===== config.mk =====
export PLATFORM = asap7
export DESIGN_NAME = csr_file
export DESIGN_NICKNAME = d
export VERILOG_FILES = /design/src/rtl/csr_pkg.sv /design/src/rtl/csr_counter64.sv /design/src/rtl/csr_file.sv
export SDC_FILE = /design/constraint.sdc
export NUM_CORES = 1
export LEC_CHECK = 0
export ABC_AREA = 0
export BUFFER_PORTS_ARGS = -buffer_cell BUFx4_ASAP7_75t_R
export CAP_MARGIN = 20
export CORE_MARGIN = 1
export CORE_UTILIZATION = 45
export CORNER = TC
export CTS_CLUSTER_SIZE = 24
export DETAILED_ROUTE_END_ITERATION = 8
export PLACE_DENSITY = 0.65
export SETUP_SLACK_MARGIN = 10.0
export SLEW_MARGIN = 30
export SYNTH_ARGS = -nofsm -noshare
export SYNTH_HDL_FRONTEND = slang
export SYNTH_SLANG_ARGS = --single-unit

===== constraint.sdc =====
# times in ps, capacitances in fF
create_clock -name clk -period 790 [get_ports clk]
set_input_delay 79 -clock clk [delete_from_list [all_inputs] [get_ports clk]]
set_output_delay 79 -clock clk [all_outputs]
set_load 1 [all_outputs]

===== src/rtl/csr_pkg.sv =====
// CSR package: addresses, mstatus bit positions, decoder-facing types and the
// read-modify-write helper shared by the CSR file.
package csr_pkg;

    // Machine-mode CSR addresses
    localparam logic [11:0] CSR_MSTATUS   = 12'h300;
    localparam logic [11:0] CSR_MISA      = 12'h301;
    localparam logic [11:0] CSR_MIE       = 12'h304;
    localparam logic [11:0] CSR_MTVEC     = 12'h305;
    localparam logic [11:0] CSR_MSCRATCH  = 12'h340;
    localparam logic [11:0] CSR_MEPC      = 12'h341;
    localparam logic [11:0] CSR_MCAUSE    = 12'h342;
    localparam logic [11:0] CSR_MTVAL     = 12'h343;
    localparam logic [11:0] CSR_MIP       = 12'h344;
    localparam logic [11:0] CSR_MCYCLE    = 12'hB00;
    localparam logic [11:0] CSR_MINSTRET  = 12'hB02;
    localparam logic [11:0] CSR_MCYCLEH   = 12'hB80;
    localparam logic [11:0] CSR_MINSTRETH = 12'hB82;
    localparam logic [11:0] CSR_CYCLE     = 12'hC00;
    localparam logic [11:0] CSR_INSTRET   = 12'hC02;
    localparam logic [11:0] CSR_CYCLEH    = 12'hC80;
    localparam logic [11:0] CSR_INSTRETH  = 12'hC82;
    localparam logic [11:0] CSR_MHARTID   = 12'hF14;

    // mstatus bit positions
    localparam int unsigned MSTATUS_MIE_BIT  = 3;
    localparam int unsigned MSTATUS_MPIE_BIT = 7;

    // Writable bits of mie (MSIE, MTIE, MEIE)
    localparam logic [31:0] MIE_WMASK = 32'h0000_0888;

    // Trap vector / return address are word aligned
    localparam logic [31:0] ALIGN4_MASK = 32'hFFFF_FFFC;

    // Encodings follow funct3[1:0] of the Zicsr instructions
    typedef enum logic [1:0] {
        CSR_RW = 2'b01,
        CSR_RS = 2'b10,
        CSR_RC = 2'b11
    } csr_write_func_e;

    typedef enum logic {
        CSR_SRC_RS1  = 1'b0,
        CSR_SRC_UIMM = 1'b1
    } csr_input_sel_e;

    typedef struct packed {
        logic            read_enable;
        logic            write_enable;
        csr_write_func_e write_func;
        csr_input_sel_e  input_select;
    } csr_params_t;

    typedef logic [63:0] csr_counter64_t;

    // New CSR value for a read-modify-write; unknown encodings leave it unchanged
    function automatic logic [31:0] csr_apply(input csr_write_func_e func,
                                              input logic [31:0]     old_val,
                                              input logic [31:0]     src);
        case (func)
            CSR_RW:  return src;
            CSR_RS:  return old_val | src;
            CSR_RC:  return old_val & ~src;
            default: return old_val;
        endcase
    endfunction

endpackage


===== src/rtl/csr_counter64.sv =====
// 64-bit free-running counter with independently writable halves.
module csr_counter64
    import csr_pkg::*;
(
    input  logic           clk,
    input  logic           rst_n,
    input  logic           i_inc,
    input  logic           i_wr_lo,
    input  logic           i_wr_hi,
    input  logic [31:0]    i_wdata,
    output csr_counter64_t o_value
);

    csr_counter64_t r_value;

    // A write to either half takes precedence over the increment that cycle
    always_ff @(posedge clk or negedge rst_n) begin
        if (!rst_n) begin
            r_value <= '0;
        end else if (i_wr_lo || i_wr_hi) begin
            if (i_wr_lo) r_value[31:0]  <= i_wdata;
            if (i_wr_hi) r_value[63:32] <= i_wdata;
        end else if (i_inc) begin
            r_value <= r_value + 64'd1;
        end
    end

    assign o_value = r_value;

endmodule


===== src/rtl/csr_file.sv =====
// Machine-mode CSR file: atomic read/modify/write, 64-bit counters and
// trap-entry / mret updates of the trap CSRs.
module csr_file
    import csr_pkg::*;
#(
    parameter logic [31:0] HART_ID    = 32'd0,
    parameter logic [31:0] MISA_VALUE = 32'h4000_0100
) (
    input  logic        clk,
    input  logic        rst_n,
    input  logic        csr_valid,
    input  csr_params_t csr_params,
    input  logic [11:0] csr_addr,
    input  logic [31:0] rs1_value,
    input  logic [4:0]  uimm,
    input  logic        instr_retire,
    input  logic        trap_enter,
    input  logic [31:0] trap_cause,
    input  logic [31:0] trap_epc,
    input  logic [31:0] trap_tval,
    input  logic        mret,
    output logic        csr_rdata_valid,
    output logic [31:0] csr_rdata,
    output logic        csr_illegal,
    output logic [31:0] mtvec_out,
    output logic [31:0] mepc_out,
    output logic        mstatus_mie
);

    logic        r_mie;
    logic        r_mpie;
    logic [31:0] r_mie_en;
    logic [31:0] r_mtvec;
    logic [31:0] r_mscratch;
    logic [31:0] r_mepc;
    logic [31:0] r_mcause;
    logic [31:0] r_mtval;
    logic        r_rdata_valid;
    logic [31:0] r_rdata;
    logic        r_illegal;

    logic [31:0]    w_src;
    logic [31:0]    w_old;
    logic [31:0]    w_new;
    logic           w_impl;
    logic           w_illegal;
    logic           w_wr_en;
    csr_counter64_t w_cycle;
    csr_counter64_t w_instret;

    assign w_src = (csr_params.input_select == CSR_SRC_UIMM) ? {27'd0, uimm} : rs1_value;

    // Read mux: current value of the addressed CSR and whether it exists
    always_comb begin
        w_impl = 1'b1;
        w_old  = '0;
        case (csr_addr)
            CSR_MSTATUS:                 w_old = {24'd0, r_mpie, 3'd0, r_mie, 3'd0};
            CSR_MISA:                    w_old = MISA_VALUE;
            CSR_MIE:                     w_old = r_mie_en;
            CSR_MTVEC:                   w_old = r_mtvec;
            CSR_MSCRATCH:                w_old = r_mscratch;
            CSR_MEPC:                    w_old = r_mepc;
            CSR_MCAUSE:                  w_old = r_mcause;
            CSR_MTVAL:                   w_old = r_mtval;
            CSR_MIP:                     w_old = '0;
            CSR_MCYCLE,    CSR_CYCLE:    w_old = w_cycle[31:0];
            CSR_MCYCLEH,   CSR_CYCLEH:   w_old = w_cycle[63:32];
            CSR_MINSTRET,  CSR_INSTRET:  w_old = w_instret[31:0];
            CSR_MINSTRETH, CSR_INSTRETH: w_old = w_instret[63:32];
            CSR_MHARTID:                 w_old = HART_ID;
            default:                     w_impl = 1'b0;
        endcase
    end

    assign w_illegal = !w_impl || (csr_params.write_enable && (csr_addr[11:10] == 2'b11));
    assign w_new     = csr_apply(csr_params.write_func, w_old, w_src);
    // Trap entry and mret both outrank a same-cycle CSR write
    assign w_wr_en   = csr_valid && csr_params.write_enable && !w_illegal && !trap_enter && !mret;

    csr_counter64 u_cycle (
        .clk     (clk),
        .rst_n   (rst_n),
        .i_inc   (1'b1),
        .i_wr_lo (w_wr_en && (csr_addr == CSR_MCYCLE)),
        .i_wr_hi (w_wr_en && (csr_addr == CSR_MCYCLEH)),
        .i_wdata (w_new),
        .o_value (w_cycle)
    );

    csr_counter64 u_instret (
        .clk     (clk),
        .rst_n   (rst_n),
        .i_inc   (instr_retire),
        .i_wr_lo (w_wr_en && (csr_addr == CSR_MINSTRET)),
        .i_wr_hi (w_wr_en && (csr_addr == CSR_MINSTRETH)),
        .i_wdata (w_new),
        .o_value (w_instret)
    );

    // CSR state: trap entry, then mret, then software writes
    always_ff @(posedge clk or negedge rst_n) begin
        if (!rst_n) begin
            r_mie      <= 1'b0;
            r_mpie     <= 1'b0;
            r_mie_en   <= '0;
            r_mtvec    <= '0;
            r_mscratch <= '0;
            r_mepc     <= '0;
            r_mcause   <= '0;
            r_mtval    <= '0;
        end else if (trap_enter) begin
            r_mepc   <= trap_epc & ALIGN4_MASK;
            r_mcause <= trap_cause;
            r_mtval  <= trap_tval;
            r_mpie   <= r_mie;
            r_mie    <= 1'b0;
        end else if (mret) begin
            r_mie  <= r_mpie;
            r_mpie <= 1'b1;
        end else if (w_wr_en) begin
            case (csr_addr)
                CSR_MSTATUS: begin
                    r_mie  <= w_new[MSTATUS_MIE_BIT];
                    r_mpie <= w_new[MSTATUS_MPIE_BIT];
                end
                CSR_MIE:      r_mie_en   <= w_new & MIE_WMASK;
                CSR_MTVEC:    r_mtvec    <= w_new & ALIGN4_MASK;
                CSR_MSCRATCH: r_mscratch <= w_new;
                CSR_MEPC:     r_mepc     <= w_new & ALIGN4_MASK;
                CSR_MCAUSE:   r_mcause   <= w_new;
                CSR_MTVAL:    r_mtval    <= w_new;
                default:      ;
            endcase
        end
    end

    // Registered response: pre-write value, zero on illegal or read_enable=0
    always_ff @(posedge clk or negedge rst_n) begin
        if (!rst_n) begin
            r_rdata_valid <= 1'b0;
            r_rdata       <= '0;
            r_illegal     <= 1'b0;
        end else begin
            r_rdata_valid <= csr_valid;
            r_illegal     <= csr_valid && w_illegal;
            r_rdata       <= (csr_valid && csr_params.read_enable && !w_illegal) ? w_old : '0;
        end
    end

    assign csr_rdata_valid = r_rdata_valid;
    assign csr_rdata       = r_rdata;
    assign csr_illegal     = r_illegal;
    assign mtvec_out       = r_mtvec;
    assign mepc_out        = r_mepc;
    assign mstatus_mie     = r_mie;

endmodule


==> results.yml <==
synth:
  synth-seq-area-share: 0.378
  netlist_area_sq_um: 324
  synthesis.instances: 2458
  post_synth_fa_ha_maj_area_fraction: 0
  synth_compound_gate_area_share: 0.326
  synth.yosys.warnings: 1
  largest_family_of_logic_cells_by_synthesized_area: "compound AO/OA/AOI/OAI gates"
  area_share_of_xor_xnor_cells_in_the_synthesized_design: 0.00248
  synth.avg_cell_area_sq_um: 0.132
  synth-async-reset-ratio: 1.00
  synth_flop_cell: "DFFASRHQNx1_ASAP7_75t_R"
  synthDistinctLibCells: 48
  ys_seq_elements: 323
  synth-simple-area-share: 0.211
sta:
  final_hold_viol_count: 0
  slew_headroom: 0.307
  grt_setup_unrepaired: "false"
  post-route-period-util: 0.738
  worst_pin_slew_ps: 222
  period_minus_slack_ps: 583
  achievable-frequency_mhz: 1720
  finalSetupViolCount: 0
  final.setup_skew_ps: 15.5
  totalNegativeSetupSlack_ps: 0
  maxSlewViolCount: 0
placed_design:
  port_buffers: 248
  finalWeightedCongestion: 0.677
  dpl.hpwl_mm: 8.88
detailed_routing:
  drt_drc_violations_left: 0
  m3_wirelength_mm: 5.46
  vias: 29221
  number_of_optimization_iterations_in_the_first_detailed_route_pass: 5
  drt-initial-drc-count: 1112
  antenna_left: 0
  routed_via_density: 9.22
  post_drt_wl_per_cell_um: 3.80
  postRouteWirelength_mm: 12.0
  m2_routed_wirelength_after_detailed_routing_mm: 3.76
  wl_m4_mm: 2.23
  top_layer_used: "M7"
final_layout:
  post_route_cells_drive_above_1_share: 0.279
  num_antenna_cells: 0
  flow.area_growth_from_synthesis_pct: 14.4
  layout.cells.most_common_list: "DFFASRHQNx1_ASAP7_75t_R, TIEHIx1_ASAP7_75t_R, INVx1_ASAP7_75t_R"
  nNetsFinal: 3065
  num-fill-cells: 3842
  finalCoreUtilization: 0.518
cts:
  cts_setup_buffers: 0
  clock_tree_from_tritoncts: "done"
  path_clk_slew_ps: 20
  ctsRootBufferMaster: "BUFx8_ASAP7_75t_R"
  inserted_clock_buffers: 20
  clock_path_buffers: 3
  cts.sink_count: 323
  cts_h_tree_depth: 1
  worst_skew_pair.late_latency_ps: 101
critical_path:
  cp.required_ps: 877
  timing.critical_path.to_type: "flop"
  critical_path.n_buffers_inverters: 1
  critPathSlowestCell: "NAND2x1_ASAP7_75t_R"
  stage_delay_of_the_slowest_cell_on_the_critical_path_ps: 127
  path_delay_family: "simple AND/OR/NAND/NOR gates"
  critPathKind: "input port to flop"
  start_kind: "input port"
  timing.critical_path.fanout_max: 20
  critPathArrivalTime_ps: 670
  sequence_of_cells_on_the_critical_path: "BUFx4, NOR3x1, AND4x1, NAND2x1, OA222x2, AND5x1, OA21x2, NOR2x1, OA211x2, AO21x1"
global_routing:
  grt_max_degree: 132
  global_route.overflow_total: 0
  grt_util_all_layers: 0.167
  vias_in_the_first_global_route: 24377
  wire_length_of_the_first_global_routing_pass_mm: 16.6
die:
  die_area_sq_um: 831
  fp.coreArea_sq_um: 716
  core.rowCount: 99
  i_o_pin_cnt: 255
  horizontal_die_dimension_um: 28.8
  dieHeight_um: 28.8
  floorplan.initialDensity: 0.452
min_path:
  holdCritPathClass: "input port to flop"
power_and_ir_drop:
  leakage_uw: 0.314
  ir_worst_vdd_mv: 1.63
  power.density_mw_per_mm2: 2670
outcome:
  status: "finished clean"
job:
  timing.max_cap.violations: 0
state kept, by name, summed over array words and instances, names as in the netlist:
name	count
r_mscratch	32
csr_rdata_valid	1
r_mcause	32
r_mie_en	3
r_mtval	32
csr_illegal	1
r_mpie	1
mstatus_mie	1
mepc_out	30
csr_rdata	32
u_cycle.o_value	64
u_instret.o_value	64
mtvec_out	30
power by group:
| part | switching (uW) | total (uW) | internal [uW] |
|---|---|---|---|
| logic | 109 | 187 | 78.0 |
| clock network | 188 | 390 | 202 |
| registers | 29.9 | 411 | 381 |
cells in the mapped netlist, drive strengths merged (4+ instances only):
library cell	number	area (sq um)
AND2	106	9.27
AND3	67	5.86
AND4	17	1.75
AND5	10	1.34
AO21	268	23.5
AO22	43	5.64
AO221	4	0.583
AO32	51	5.95
AO33	9	1.31
AOI21	102	11.9
AOI211	4	0.700
AOI22	50	7.29
BUF	192	14.5
DFFASRHQN	323	122
INV	272	11.9
NAND2	164	14.3
NAND3	4	0.642
NOR2	89	7.79
NOR3	6	1.09
OA21	115	11.7
OA211	107	12.5
OA22	12	1.75
OA221	6	1.40
OA222	27	4.72
OA31	7	1.53
OA33	16	2.33
OAI21	52	6.07
OAI22	39	5.69
OR2	61	5.34
OR3	137	12.0
OR4	59	6.02
OR5	26	3.03
XNOR2	4	0.642
final timing paths:
kind	endpoint	depth (start not counted)	slack, ps	startpoint
hold reg to reg	r_mcause[16]	1	57	r_mcause[16]
max in group asynchronous	mtvec_out[11]	6	539	rst_n
min in group asynchronous	csr_rdata[15]	3	15	rst_n
setup reg to reg	u_instret.o_value[63]	9	233	u_instret.o_value[7]
setup / recovery	r_mcause[12]	10	207	csr_addr[5]
hold / removal	mepc_out[2]	2	3	trap_epc[2]
cells by family after synthesis:
group,Yosys count
AOI/OAI and AO/OA,918
and+or+nand+nor,746
buffers and inverters,464
DFF,323
xor gates and xnor gates,5
other,2
layout make-up:
| type | count | area (sq um) | area share |
|---|---|---|---|
| inverters | 272 | 11.9 | 0.0322 |
| repair buffers | 296 | 31.6 | 0.0851 |
| multi-input cells | 1669 | 175 | 0.472 |
| tie cells | 327 | 14.3 | 0.0386 |
| clock buffers | 27 | 7.44 | 0.0201 |
| flip-flops and latches | 323 | 122 | 0.330 |
| well taps | 248 | 7.23 | 0.0195 |
| clock inverters | 8 | 0.642 | 0.00173 |
layer usage:
layer	GRT usage	vias up
M5	0.0495	12
M1	-	9438
M7	0.00168	-
M2	0.378	16044
M4	0.0789	355
M6	0.00193	7
M3	0.315	3365
what timing repair did:
| action | CTS | global route |
|---|---|---|
| hold buffers | 2 | 1 |
| resized for setup | 0 | 0 |
| endpoints found under the hold margin | 37 | 10 |
metrics by stage:
step	instance area, sq um	total power (uW)	setup WS [ps]	std cells	hold WS [ps]
after floorplan	338	530	328	2783	55.2
after global placement	360	598	140	3123	57.2
after detailed placement	360	599	145	3125	58.0
after CTS	369	978	238	3162	3.07
after global routing	371	1010	225	3170	2.97
final	371	988	207	3170	3.29
(Power assumes the default switching activity.)
